## config.mk

```make
export PLATFORM = asap7
export DESIGN_NAME = dbg_run_ctrl
export DESIGN_NICKNAME = d
export VERILOG_FILES = /design/src/rtl/dbg_run_ctrl.sv
export SDC_FILE = /design/constraint.sdc
export NUM_CORES = 1
export LEC_CHECK = 0
export ABC_AREA = 1
export BUFFER_PORTS_ARGS = -buffer_cell BUFx2_ASAP7_75t_R
export CELL_PAD_IN_SITES_DETAIL_PLACEMENT = 0
export CELL_PAD_IN_SITES_GLOBAL_PLACEMENT = 2
export CORE_MARGIN = 1.5
export CORE_UTILIZATION = 36
export CORNER = BC
export DETAILED_ROUTE_END_ITERATION = 10
export PLACE_DENSITY = 0.83
export SETUP_SLACK_MARGIN = 2.0
export SLEW_MARGIN = 0
export SYNTH_ARGS = -nofsm -noshare
export SYNTH_HDL_FRONTEND = slang
export SYNTH_SLANG_ARGS = --single-unit
```

## constraint.sdc

```tcl
# times in ps, capacitances in fF
create_clock -name clk1k -period 315 [get_ports clk1k]
set_input_delay 31.5 -clock clk1k [delete_from_list [all_inputs] [get_ports clk1k]]
set_output_delay 31.5 -clock clk1k [all_outputs]
set_load 0.5 [all_outputs]
```

## src/rtl/dbg_run_ctrl.sv

```systemverilog
// Debug run/step/breakpoint controller for the single-cycle CPU top.
// Turns raw button levels into single accepted presses (edge detect plus
// lockout), sequences the CPU run enable, and owns the viewing address and
// the PC breakpoint register.
module dbg_run_ctrl #(
  parameter int unsigned LOCK_W = 8,
  parameter int unsigned ADDR_W = 8,
  parameter int unsigned PC_W   = 8
) (
  input  logic              clk1k,
  input  logic              rst,
  input  logic              cont,
  input  logic              step,
  input  logic              bp_set,
  input  logic              inc,
  input  logic              dec,
  input  logic              bp_en,
  input  logic [PC_W-1:0]   pc,
  output logic              run,
  output logic [ADDR_W-1:0] addr,
  output logic [PC_W-1:0]   bp_addr,
  output logic              at_bp,
  output logic [1:0]        state
);

  typedef enum logic [1:0] {
    HALT = 2'b00,
    RUN  = 2'b01,
    STEP = 2'b10,
    BRK  = 2'b11
  } state_t;

  state_t            st_q;
  logic [LOCK_W-1:0] lock;
  logic              cont_q, step_q, bp_set_q, inc_q, dec_q;
  logic              bp_mask;

  logic              lock_free;
  logic              p_cont, p_step, p_bp_set, p_inc, p_dec, p_hi;
  logic              w_cont, w_step, w_bp_set, w_inc, w_dec;
  logic              accept;
  logic              bp_hit;
  logic [PC_W-1:0]   bp_src;

  // Breakpoint source: low PC_W bits of addr, zero-extended if addr is narrower
  if (ADDR_W >= PC_W) begin : g_bp_trunc
    assign bp_src = addr[PC_W-1:0];
  end else begin : g_bp_ext
    assign bp_src = {{(PC_W - ADDR_W){1'b0}}, addr};
  end

  // Press detection and fixed-priority arbitration; inc+dec together cancel
  always_comb begin
    lock_free = (lock == '0);
    p_cont    = cont   & ~cont_q   & lock_free;
    p_step    = step   & ~step_q   & lock_free;
    p_bp_set  = bp_set & ~bp_set_q & lock_free;
    p_inc     = inc    & ~inc_q    & lock_free;
    p_dec     = dec    & ~dec_q    & lock_free;
    p_hi      = p_cont | p_step | p_bp_set;
    w_cont    = p_cont;
    w_step    = p_step & ~p_cont;
    w_bp_set  = p_bp_set & ~p_cont & ~p_step;
    w_inc     = p_inc & ~p_dec & ~p_hi;
    w_dec     = p_dec & ~p_inc & ~p_hi;
    accept    = w_cont | w_step | w_bp_set | w_inc | w_dec;
    bp_hit    = bp_en & (pc == bp_addr) & ~bp_mask;
  end

  // Button history and press lockout counter
  always_ff @(posedge clk1k) begin
    if (!rst) begin
      cont_q   <= 1'b0;
      step_q   <= 1'b0;
      bp_set_q <= 1'b0;
      inc_q    <= 1'b0;
      dec_q    <= 1'b0;
      lock     <= '0;
    end else begin
      cont_q   <= cont;
      step_q   <= step;
      bp_set_q <= bp_set;
      inc_q    <= inc;
      dec_q    <= dec;
      if (accept) begin
        lock <= LOCK_W'(1);
      end else if (!lock_free) begin
        lock <= lock + LOCK_W'(1);
      end
    end
  end

  // Viewing address and breakpoint register, accepted in every state
  always_ff @(posedge clk1k) begin
    if (!rst) begin
      addr    <= '0;
      bp_addr <= '0;
    end else begin
      if (w_inc) begin
        addr <= addr + ADDR_W'(1);
      end else if (w_dec) begin
        addr <= addr - ADDR_W'(1);
      end
      if (w_bp_set) begin
        bp_addr <= bp_src;
      end
    end
  end

  // Run-control FSM; bp_mask lets the CPU leave the breakpoint PC after resume
  always_ff @(posedge clk1k) begin
    if (!rst) begin
      st_q    <= HALT;
      bp_mask <= 1'b0;
    end else begin
      // later assignments in the case override this default mask clear
      if (pc != bp_addr) begin
        bp_mask <= 1'b0;
      end
      case (st_q)
        HALT: begin
          if (w_cont) begin
            st_q <= RUN;
          end else if (w_step) begin
            st_q <= STEP;
          end
        end
        RUN: begin
          if (bp_hit) begin
            st_q <= BRK;
          end else if (w_cont) begin
            st_q    <= HALT;
            bp_mask <= 1'b0;
          end
        end
        STEP: begin
          st_q    <= HALT;
          bp_mask <= 1'b0;
        end
        BRK: begin
          if (w_cont) begin
            st_q    <= RUN;
            bp_mask <= 1'b1;
          end else if (w_step) begin
            st_q    <= STEP;
            bp_mask <= 1'b1;
          end
        end
        default: begin
          st_q    <= HALT;
          bp_mask <= 1'b0;
        end
      endcase
    end
  end

  assign state = st_q;
  assign run   = (st_q == RUN) | (st_q == STEP);
  assign at_bp = (st_q == BRK);

endmodule

```

Yosys cells after proc, flatten, opt, wreduce, memory -nomap -nowiden:

Index checks and enable logic that the tools add are counted.

* memories: 0
* RAM bits: 0
* flip-flop bits (word level): 32
* latch bits: 0
* word-level logic and storage cells: 81
* memory bits (read-only): 0

* bitwise gates (word level): 38
* add/subtract/negate cells: 3
* divide/modulo/power cells: 0
* shift operators: 0
* order comparisons: 0
* eq/ne operators: 8
* muxes and demuxes: 15
* reduce and logical (&&, ||, !) cells: 6
* multipliers: 0

Operator list (count)
* $and A1 B1 Y1: 19
* $add A8 B1 Y8 const B: 2
* $mux W8: 2
* $not A1 Y1: 12
* $eq A8 B8 Y1: 1
* $logic_not A8 Y1: 1
* $mux W2: 4
* $ne A8 B8 Y1: 1
* $sub A8 B1 Y8 const B: 1
* $mux W1: 7
* $or A1 B1 Y1: 7
* $pmux W2 S3: 1
* $eq A2 B2 Y1 const B: 2
* $reduce_or A2 Y1: 2
* $ne A3 B1 Y1 const B: 1
* $ne A3 B3 Y1 const B: 1
* $pmux W1 S3: 1
* $eq A2 B1 Y1 const B: 1
* $logic_not A2 Y1: 1
* $ne A2 B1 Y1 const B: 1
* $reduce_and A2 Y1: 1
* $reduce_bool A2 Y1: 1

Depth between registers and ports, before layout:

Gate-level depths: netlist of run 1.

* depth in word-level cells: 10
* mapped depth: 12
* gate-level depth less buffers: 11

Least setup slack after synthesis of run 1:

No wires, ideal clock.

* kind: flip-flop to flip-flop
* start point: register lock[4]
* end point: register addr[4]
* setup slack: 66.5 ps
* library setup time: 15.2 ps
* path buffers: 1
* required time: 299.8 ps
* clock period less this slack: 248.5 ps
* data arrival time: 233.3 ps
* cell stages (with the launch flop): 12
* path through: DFFHQNx1 > NAND2x2 > NOR2x2 > NAND2x2 > AOI21x1 > NOR2x2 > BUFx6f > FAx1 > OAI21x1 > OAI21x1 > XNOR2x2 > OA21x2

* cells in the longest elaborated chain, start to end: 7

Ends and longest elaborated chain
* start: declaration: line 34 `logic [LOCK_W-1:0] lock;`
* start signal: assignment: line 88 `lock <= lock + LOCK_W'(1);`
* $logic_not A8 Y1 (*): line 54 `lock_free = (lock == '0);`
* $and A1 B1 Y1, on equally long branches: line 55, 56
* $or A1 B1 Y1 (2 in series): line 60 `p_hi = p_cont | p_step | p_bp_set;`
* $not A1 Y1: line 64, 65
* $and A1 B1 Y1, on equally long branches: line 64, 65
* $mux W8 / $reduce_bool A2 Y1 (equally long branches)
* end signal: assignment: line 100 `addr <= addr + ADDR_W'(1);`
* end signal: assignment: line 102 `addr <= addr - ADDR_W'(1);`
* end: declaration: line 20 `output logic [ADDR_W-1:0] addr,`

Every way passes the cells marked *; elsewhere a longest branch is shown, timed or not.
A chain may end at the register's enable or synchronous reset.

Worst setup path in the final report of run 1:

Same ends and word-level chain as after synthesis.

==> results.py, run 1 <==
metrics = {
    "outcome": {
        "status": "finished, final reports clean",
    },
    "setup_path": {
        "reg2reg_depth": 10,
        "crit_fanout": 11,
        "crit_cells": 10,
        "path_cells": "NAND2x2, NOR2x2, NAND2x2, AOI21x1, NOR2x2, FAx1, OAI21x1, OAI21x1, XNOR2x2, OA21x2",
        "rrSetupSlack_ps": 54,
        "cp-end-kind": "flip-flop",
        "arrival_ps": 291,
        "crit_path_start_kind": "flip-flop",
        "worstReg2RegStart": "lock[4]",
        "crit_buf_inv": 0,
        "worstPathRequired_ps": 345,
        "max_stage_delay_ps": 56,
        "setup.worst_path.class": "flip-flop to flip-flop",
        "crit_slowest_cell": "DFFHQNx1",
        "worstReg2RegEnd": "addr[4]",
        "cp-endpoint": "addr[4]",
        "critical_path.top_delay_family": "compound AO/OA/AOI/OAI gates",
        "crit_path_start": "lock[4]",
    },
    "hold_path": {
        "hold_depth": 2,
        "hold_path_class": "primary input to flip-flop",
    },
    "logic_synthesis": {
        "synth_comb_area_leader": "simple AND/OR/NAND/NOR gates",
        "synth_compound_area_share_pct": 20.6,
        "ys_types": 29,
        "synth.avg_cell_area_um2": 0.125,
        "synth-xor-area-share_pct": 12.2,
        "yosysTopAreaCell": "DFFHQNx1",
        "ys_seq_area_share_pct": 33.5,
        "synth_area_um2": 27.8,
        "synth_warnings": 1,
        "synthCells": 222,
        "synth_area_leaders": "DFFHQNx1 34%, XOR2x2 8.6%, INVx1 6.0%",
        "ys_ff_latch": 32,
        "synthAdderAreaFrac_pct": 0.733,
        "synthSimpleGateAreaFrac_pct": 25.2,
        "synth.net_count": 239,
        "yosys.area.top_type_share_pct": 33.5,
    },
    "pwr": {
        "p_seq_share_pct": 37.9,
        "power_leakage_nw": 20.3,
        "p_switching_mw": 0.190,
        "switching_share_pct": 36.7,
        "power_density_nw_per_um2": 15900,
        "clockPowerShare_pct": 18.1,
        "pwr-share-comb_pct": 43.9,
        "p_int_mw": 0.328,
        "peakVddDrop_uv": 2510,
    },
    "floorplanning": {
        "die_y_um": 11.8,
        "ioPinCount": 36,
        "rows": 32,
        "coreArea_um2": 75.6,
        "fp.dieW_um": 11.8,
        "die-area_um2": 139,
        "start_util_pct": 36.8,
    },
    "finish": {
        "n_antenna_cell": 0,
        "fin_util_pct": 43.0,
        "area_growth_pct": 16.7,
        "final_cells": 324,
        "most-common-layout-cells": "40 x BUFx2, 38 x INVx1, 32 x DFFHQNx1",
        "final_common_cell": "BUFx2",
        "fin_nets": 276,
        "layout-drive-gt1-share_pct": 42.3,
        "seq_area_um2": 9.33,
        "n_fill_cell": 430,
        "multiInputGateArea_um2": 16.3,
    },
    "clock_network": {
        "clock_path_buffers": 2,
        "root_buffer": "BUFx2",
        "cts_resized": 0,
        "cts_tree": "built",
        "clkTransAtPathRegs_ps": 24,
        "h-tree-depth": 2,
        "cts.sinks": 32,
        "cts_buffers": 5,
        "ctsHoldBuffers": 0,
        "cts_setup_buffers": 0,
        "clk_latency_ps": 38,
    },
    "timing": {
        "drv_slew": 0,
        "hold_viol": 0,
        "setup_slack_ps": 54.0,
        "period_share_pct": 82.9,
        "fin_hold_ws_ps": 4.90,
        "slew_headroom_pct": 69.8,
        "fin_crit_ps": 261,
        "setup-tns-final_ps": 0,
        "max_freq_mhz": 3830,
        "setup-violations-final": 0,
        "fin_skew_ps": 3.12,
        "worstMarginPinSlew_ps": 96.8,
        "rsz0062_at_grt": "false",
    },
    "global_route": {
        "grt_max_degree": 26,
        "grt_pass1_wl_um": 763,
        "first_global_vias": 1723,
        "grt.total_usage_pct": 4.25,
        "gr-total-overflow": 0,
    },
    "place": {
        "dpl.cell_count": 316,
        "hpwl_um": 378,
        "gp_congestion": 0.497,
        "place_ws_ps": 51.4,
        "io_buffers": 35,
    },
    "route": {
        "vias": 1806,
        "wl_per_cell_um": 1.46,
        "m2_length_um": 213,
        "drtPass1Iterations": 2,
        "drc": 0,
        "wl_um": 472,
        "wl_m3_um": 195,
        "drtIter0Drc": 31,
        "vias_per_cell": 5.57,
        "antenna_left": 0,
        "m4WireLength_um": 40,
    },
    "flow_run": {
        "drv_cap": 0,
    },
}
## worst reg2reg max path: cells and delay by family, from the launching register on
kind                       cells  stage delay (ps)
AOI/OAI and AO/OA              4               71
adders and majority gates      1               36
and+or+nand+nor                4               67
xor gates and xnor gates       1               23
DFF                            1               56
## synthesized netlist by cell type
cell type   n
XOR2x2     15
OA21x2     15
OA211x2     8
AO21x1      9
NOR3x1      2
INVx1      38
NOR2x2      4
AND3x1     10
AND4x1      2
AOI21x1    10
AND2x2     15
XNOR2x2     4
AO32x1      1
NOR2x1     15
OAI21x1     9
AOI22x1     1
NAND2x1    14
NAND3x1     2
BUFx6f      1
XOR2x1      1
FAx1        1
NAND2x2     4
OR4x1       1
OR3x1       1
DFFHQNx1   32
OR2x2       1
INVx2       1
BUFx2       4
XNOR2x1     1
## final cells by class
| cell class | instances | share of cell area (%) |
|---|---|---|
| multi-input cells | 146 | 50.3 |
| repair buffers | 35 | 7.85 |
| clock buffers | 7 | 1.84 |
| inverters | 39 | 5.30 |
| clock inverters | 1 | 0.224 |
| flip-flops and latches | 32 | 28.7 |
| well taps | 64 | 5.75 |
## how the worst min path moves through the flow
stage                  from       end  slack (ps)
CTS                     dec     dec_q           4
global placement    addr[7]   addr[7]          45
global route            dec     dec_q           2
finish               bp_set  bp_set_q           5
detailed placement  addr[7]   addr[7]          45
floorplan            bp_set  bp_set_q          34
## power groups by stage
stage | sequential [mW] | clock, mW | combinational [mW]
CTS | 0.197 | 0.0962 | 0.231
global route | 0.198 | 0.100 | 0.240
floorplan | 0.201 | 0 | 0.194
finish | 0.197 | 0.0938 | 0.228
detailed placement | 0.203 | 0 | 0.230
global placement | 0.203 | 0 | 0.230
## cell families after synthesis
family,after synthesis
buf+inv,44
fa+ha+maj,1
simple gates,71
flops,32
xor+xnor,21
compound gates,53
## sequential cells by signal, summed over array words and instances, names as in the netlist
register / count
dec_q: 1
step_q: 1
bp_set_q: 1
bp_addr: 8
lock: 8
state: 2
addr: 8
bp_mask: 1
inc_q: 1
cont_q: 1
## per-stage QoR
step	area, um^2	power (mW)
5_1_grt	32.5	0.539
6_report	32.5	0.518
3_5_place_dp	31.8	0.433
4_1_cts	32.5	0.524
3_3_place_gp	31.8	0.434
2_1_floorplan	27.8	0.395
## metal layers
layer	vias to the layer above	GRT usage [%]	share of wire (%)
M1	776	-	-
M2	952	10.4	45
M3	62	7.27	41
M4	16	1.33	8.5
M5	0	1.94	4.7
M6	0	0	0
M7	-	0	0
Note: power is estimated with default switching activity, not from simulation.
==> run 2: changes to the inputs <==
--- a/config.mk
+++ b/config.mk
@@ -10,10 +10,10 @@
 export CELL_PAD_IN_SITES_DETAIL_PLACEMENT = 0
 export CELL_PAD_IN_SITES_GLOBAL_PLACEMENT = 2
 export CORE_MARGIN = 1.5
-export CORE_UTILIZATION = 36
+export CORE_UTILIZATION = 33
 export CORNER = BC
 export DETAILED_ROUTE_END_ITERATION = 10
-export PLACE_DENSITY = 0.83
+export PLACE_DENSITY = 0.8
 export SETUP_SLACK_MARGIN = 2.0
 export SLEW_MARGIN = 0
 export SYNTH_ARGS = -nofsm -noshare
==> constraint.sdc (replaced) <==
# times in ps, capacitances in fF
create_clock -name clk1k -period 240 [get_ports clk1k]
set_input_delay 24 -clock clk1k [delete_from_list [all_inputs] [get_ports clk1k]]
set_output_delay 24 -clock clk1k [all_outputs]
set_load 0.5 [all_outputs]
==> run 2 against run 1 <==
Against the previous run:
- largest cell class unchanged
- cell count increased by 7.4%
- hold slack gained 4.0 ps
- clock skew decreased by 0.35 ps
- critical endpoint is now addr[6]
- die area is 6.7% higher
- sequential power increased by 30%
- global-route usage barely moved
- largest power group unchanged
==> results.py, run 2 (synthesis results as in run 1) <==
metrics = {
    "timing": {
        "fin_skew_ps": 2.77,
        "setup-tns-final_ps": 0,
        "fin_crit_ps": 226,
        "max_freq_mhz": 4420,
        "fin_hold_ws_ps": 8.91,
        "period_share_pct": 94.4,
        "worstMarginPinSlew_ps": 77.8,
        "rsz0062_at_grt": "false",
        "drv_slew": 0,
        "setup-violations-final": 0,
        "hold_viol": 0,
        "slew_headroom_pct": 75.7,
    },
    "global_route": {
        "grt_max_degree": 26,
        "grt.total_usage_pct": 4.28,
        "gr-total-overflow": 0,
        "first_global_vias": 1843,
        "grt_pass1_wl_um": 840,
    },
    "outcome": {
        "status": "finished, final reports clean",
    },
    "clock_network": {
        "cts.sinks": 32,
        "h-tree-depth": 2,
        "clkTransAtPathRegs_ps": 24,
        "root_buffer": "BUFx2",
        "clock_path_buffers": 2,
        "cts_buffers": 5,
        "clk_latency_ps": 38,
        "cts_tree": "built",
    },
    "floorplanning": {
        "rows": 33,
        "coreArea_um2": 81.3,
        "die-area_um2": 148,
        "ioPinCount": 36,
        "start_util_pct": 34.2,
        "fp.dieW_um": 12.2,
        "die_y_um": 12.2,
    },
    "finish": {
        "stdcell_area_um2": 34.6,
        "layout-drive-gt1-share_pct": 47.9,
        "n_fill_cell": 458,
        "final_cells": 348,
        "fin_nets": 298,
        "reg_top3": "addr: 8 flops, bp_addr: 8 flops, lock: 8 flops",
        "final_common_cell": "BUFx2",
        "fin_util_pct": 42.6,
        "most-common-layout-cells": "45 x BUFx2, 38 x INVx1, 30 x DFFHQNx1",
        "multiInputGateArea_um2": 16.5,
        "seq_area_um2": 9.36,
        "n_antenna_cell": 0,
        "area_growth_pct": 24.4,
    },
    "hold_path": {
        "whs_endpoint": "bp_set_q",
        "hold_depth": 3,
        "hold_path_class": "primary input to flip-flop",
        "min_from": "bp_set",
    },
    "setup_path": {
        "rrSetupSlack_ps": 14,
        "worstReg2RegEnd": "addr[6]",
        "setup.worst_path.class": "flip-flop to flip-flop",
        "arrival_ps": 256,
        "worstReg2RegStart": "lock[1]",
        "worstPathRequired_ps": 270,
        "reg2reg_depth": 11,
        "cp-end-kind": "flip-flop",
        "crit_path_start_kind": "flip-flop",
        "crit_fanout": 10,
    },
    "route": {
        "wl_per_cell_um": 1.40,
        "wl_m3_um": 211,
        "drtIter0Drc": 49,
        "vias_per_cell": 5.48,
        "drtPass1Iterations": 2,
        "drc": 0,
        "wl_um": 486,
        "m2_length_um": 222,
        "vias": 1906,
        "m4WireLength_um": 35,
        "antenna_left": 0,
    },
    "place": {
        "io_buffers": 35,
        "dpl.cell_count": 330,
        "hpwl_um": 394,
        "gp_congestion": 0.515,
        "place_area_um2": 33.1,
    },
    "pwr": {
        "peakVddDrop_uv": 3380,
        "power_density_nw_per_um2": 20200,
        "power_leakage_nw": 22.7,
    },
    "flow_run": {
        "drv_cap": 0,
    },
}
## run 2: cell count changes in the layout (fill, tap and decap cells not counted)
cell,previous run,this run
BUFx3,0,16
NAND3x2,0,1
NAND3x1,2,1
BUFx6f,0,1
BUFx2,40,45
DFFHQNx2,0,2
DFFHQNx1,32,30
## run 2: how the worst max path moves through the flow
stage	startpoint	endpoint	slack [ps]	depth (start not counted)
floorplan	lock[4]	addr[4]	-6	11
global placement	lock[1]	addr[4]	10	10
detailed placement	lock[1]	addr[4]	7	10
CTS	lock[1]	addr[6]	9	11
global route	lock[6]	addr[7]	4	11
finish	lock[1]	addr[6]	14	11
## run 2: what timing repair did
action	CTS	global route
gates resized for setup	0	0
hold buffers	5	0
setup endpoints to repair	0	3
setup buffers	0	5
hold endpoints to repair	5	0
## run 2: through the flow
step	total power [mW]	setup slack, ps
final	0.699	13.5
after global routing	0.728	3.70
after detailed placement	0.581	7.02
after global placement	0.581	10.0
after CTS	0.701	8.58
after floorplan	0.520	-5.96
## run 2: layer usage
metal / share of wire [%] / global-route usage, %
M7: 0 / 0
M2: 46 / 9.94
M5: 3.5 / 1.42
M3: 43 / 7.83
M6: 0 / 0
M4: 7.2 / 1.73
## run 2: cell type report
class	count	area share, %
Timing Repair Buffer	57	12.9
Inverter	39	4.97
Multi-Input combinational cell	146	47.6
Clock inverter	1	0.211
Sequential cell	32	27.0
Clock buffer	7	1.73
Tap cell	66	5.56
## run 2: power breakdown
group / switching (mW) / internal [mW]
sequential: 0.0233 / 0.234
clock: 0.0728 / 0.0503
combinational: 0.158 / 0.161
total: 0.254 / 0.445
## run 2: worst max-delay path, cell delays in order, from the launching register on
cell      delay, ps
DFFHQNx1         48
NAND2x2          11
NOR2x2           14
NAND2x2           8
AOI21x1          15
NOR2x2           23
FAx1             31
OAI21x1          14
OAI21x1          14
AOI21x1          11
OR2x2            19
AOI21x1           8
==> run 3: changes to the inputs <==
--- a/config.mk
+++ b/config.mk
@@ -10,11 +10,12 @@
 export CELL_PAD_IN_SITES_DETAIL_PLACEMENT = 0
 export CELL_PAD_IN_SITES_GLOBAL_PLACEMENT = 2
 export CORE_MARGIN = 1.5
-export CORE_UTILIZATION = 33
+export CORE_UTILIZATION = 34
 export CORNER = BC
+export CTS_BUF_LIST = BUFx4_ASAP7_75t_R BUFx8_ASAP7_75t_R
 export DETAILED_ROUTE_END_ITERATION = 10
-export PLACE_DENSITY = 0.8
-export SETUP_SLACK_MARGIN = 2.0
+export GPL_ROUTABILITY_DRIVEN = 0
+export PLACE_DENSITY = 0.82
 export SLEW_MARGIN = 0
 export SYNTH_ARGS = -nofsm -noshare
 export SYNTH_HDL_FRONTEND = slang
==> run 3 against run 2 <==
Against the previous run:
- non-clock buffer count down 5
- cell area shrank 0.67%
- first-iteration DRC count down 22%
- critical endpoint unchanged
- largest cell class unchanged
- critical path type unchanged
- cell count shrank 1.4%
- count of clock-buffer cells in the layout unchanged
- sequential power about the same
- die area decreased by 2.2%
- setup slack worse by 2.6 ps
- combinational power decreased by 1%
==> results.py, run 3 (synthesis results as in run 1) <==
metrics = {
    "clock_network": {
        "clock_path_buffers": 2,
        "cts_buffers": 5,
        "root_buffer": "BUFx4",
        "cts_resized": 0,
        "clk_latency_ps": 41,
        "clkTransAtPathRegs_ps": 16,
        "cts_tree": "built",
        "ctsHoldBuffers": 5,
        "cts.sinks": 32,
        "cts_setup_buffers": 0,
        "h-tree-depth": 2,
    },
    "setup_path": {
        "critical_path.top_delay_family": "simple AND/OR/NAND/NOR gates",
        "crit_slowest_cell": "DFFHQNx1",
        "crit_cells": 11,
        "worstPathRequired_ps": 273,
        "worstReg2RegStart": "lock[1]",
        "cp-end-kind": "flip-flop",
        "crit_fanout": 9,
        "crit_path_frequent_cell": "AOI21x1",
        "path_cells": "NAND2x2, NOR2x2, NAND2x2, AOI21x1, NOR2x2, FAx1, OAI21x1, OAI21x1, AOI21x1, OR2x2, AOI21x1",
        "setup.worst_path.class": "flip-flop to flip-flop",
        "reg2reg_depth": 11,
        "crit_path_start_kind": "flip-flop",
        "worstReg2RegEnd": "addr[6]",
        "crit_path_start": "lock[1]",
        "crit_buf_inv": 0,
        "max_stage_delay_ps": 49,
        "rrSetupSlack_ps": 11,
        "arrival_ps": 263,
        "cp-endpoint": "addr[6]",
    },
    "global_route": {
        "gr-usage-m2_pct": 10.2,
        "top_usage_layer": "M2",
        "grt.total_usage_pct": 4.24,
        "m3_usage_pct": 7.32,
        "gr-total-overflow": 0,
        "grtUsagem4_pct": 1.46,
        "grt_pass1_wl_um": 816,
        "grt_max_degree": 26,
        "first_global_vias": 1780,
    },
    "route": {
        "vias_per_cell": 5.53,
        "vias": 1896,
        "drc": 0,
        "drtIter0Drc": 38,
        "antenna_left": 0,
        "m2_length_um": 232,
        "wl_per_cell_um": 1.44,
        "m4WireLength_um": 30,
        "drtPass1Iterations": 2,
        "wl_m3_um": 210,
        "wl_um": 494,
    },
    "floorplanning": {
        "rows": 33,
        "die_y_um": 12.0,
        "coreArea_um2": 80.4,
        "ioPinCount": 36,
        "start_util_pct": 34.6,
        "fp.dieW_um": 12.0,
        "die-area_um2": 145,
    },
    "finish": {
        "area_growth_pct": 23.5,
        "fin_util_pct": 42.8,
        "most-common-layout-cells": "40 x BUFx2, 38 x INVx1, 30 x DFFHQNx1",
        "layout-drive-gt1-share_pct": 46.9,
        "fin_nets": 293,
        "final_common_cell": "BUFx2",
        "reg_top3": "addr: 8 flops, bp_addr: 8 flops, lock: 8 flops",
        "n_antenna_cell": 0,
    },
    "place": {
        "hpwl_um": 391,
        "io_buffers": 35,
    },
    "timing": {
        "rsz0062_at_grt": "false",
        "drv_slew": 0,
        "worstMarginPinSlew_ps": 68.9,
        "setup-violations-final": 0,
        "period_share_pct": 95.5,
        "max_freq_mhz": 4370,
        "slew_headroom_pct": 78.5,
        "fin_skew_ps": 2.38,
        "hold_viol": 0,
        "fin_crit_ps": 229,
    },
    "flow_run": {
        "drv_cap": 0,
    },
    "pwr": {
        "power_leakage_nw": 22.4,
        "finalPower_mw": 0.735,
        "peakVddDrop_uv": 3260,
        "power_density_nw_per_um2": 21400,
    },
    "hold_path": {
        "hold_path_class": "primary input to flip-flop",
    },
    "outcome": {
        "status": "finished, final reports clean",
    },
}
-- run 3: cell types whose count changed in the layout (fill, tap and decap cells not counted), sizes merged --
cell | before | now
BUF | 64 | 59
-- run 3: power breakdown --
| group | switching, mW | total, mW | internal, mW |
|---|---|---|---|
| Clock | 0.0724 | 0.162 | 0.0892 |
| Sequential | 0.0232 | 0.258 | 0.235 |
| Combinational | 0.158 | 0.315 | 0.157 |
| Total | 0.254 | 0.735 | 0.481 |
-- run 3: worst reg2reg max path, stage delays in order, from the launching register on --
cell and delay [ps]:
DFFHQNx1 49, NAND2x2 12, NOR2x2 15, NAND2x2 9, AOI21x1 16, NOR2x2 22
FAx1 32, OAI21x1 15, OAI21x1 15, AOI21x1 11, OR2x2 19, AOI21x1 8
-- run 3: final cells by class --
type,count,area (um^2)
Clock inverter,1,0.0729
Tap cell,66,1.92
Inverter,39,1.72
Sequential cell,32,9.36
Multi-Input combinational cell,146,16.5
Timing Repair Buffer,52,3.97
Clock buffer,7,0.860
Fill cell,424,46.0
-- run 3: worst min path at each step --
stage                           to  cells past startpoint   start
after global placement    bp_set_q                      2  bp_set
after detailed placement     dec_q                      2     dec
after global routing         dec_q                      3     dec
final                        dec_q                      3     dec
after floorplan           bp_set_q                      1  bp_set
after CTS                    dec_q                      3     dec
-- run 3: per-stage QoR --
stage               std cells  hold slack (ps)  TNS (ps)  cell area, um^2  setup WS (ps)
floorplan                 222             27.0     -10.9             28.0          -5.96
global placement          330             39.8         0             33.1           9.58
detailed placement        330             39.9         0             33.1           5.65
CTS                       343             6.66         0             34.4           9.22
global route              343             5.44         0             34.4          0.925
finish                    343             7.16         0             34.4           10.9
-- run 3: metal layers --
metal | vias to the layer above | share of wire (%)
M7 | - | 0
M6 | 0 | 0
M5 | 0 | 4.3
M4 | 21 | 6.1
M3 | 64 | 43
M2 | 1002 | 47
M1 | 809 | -
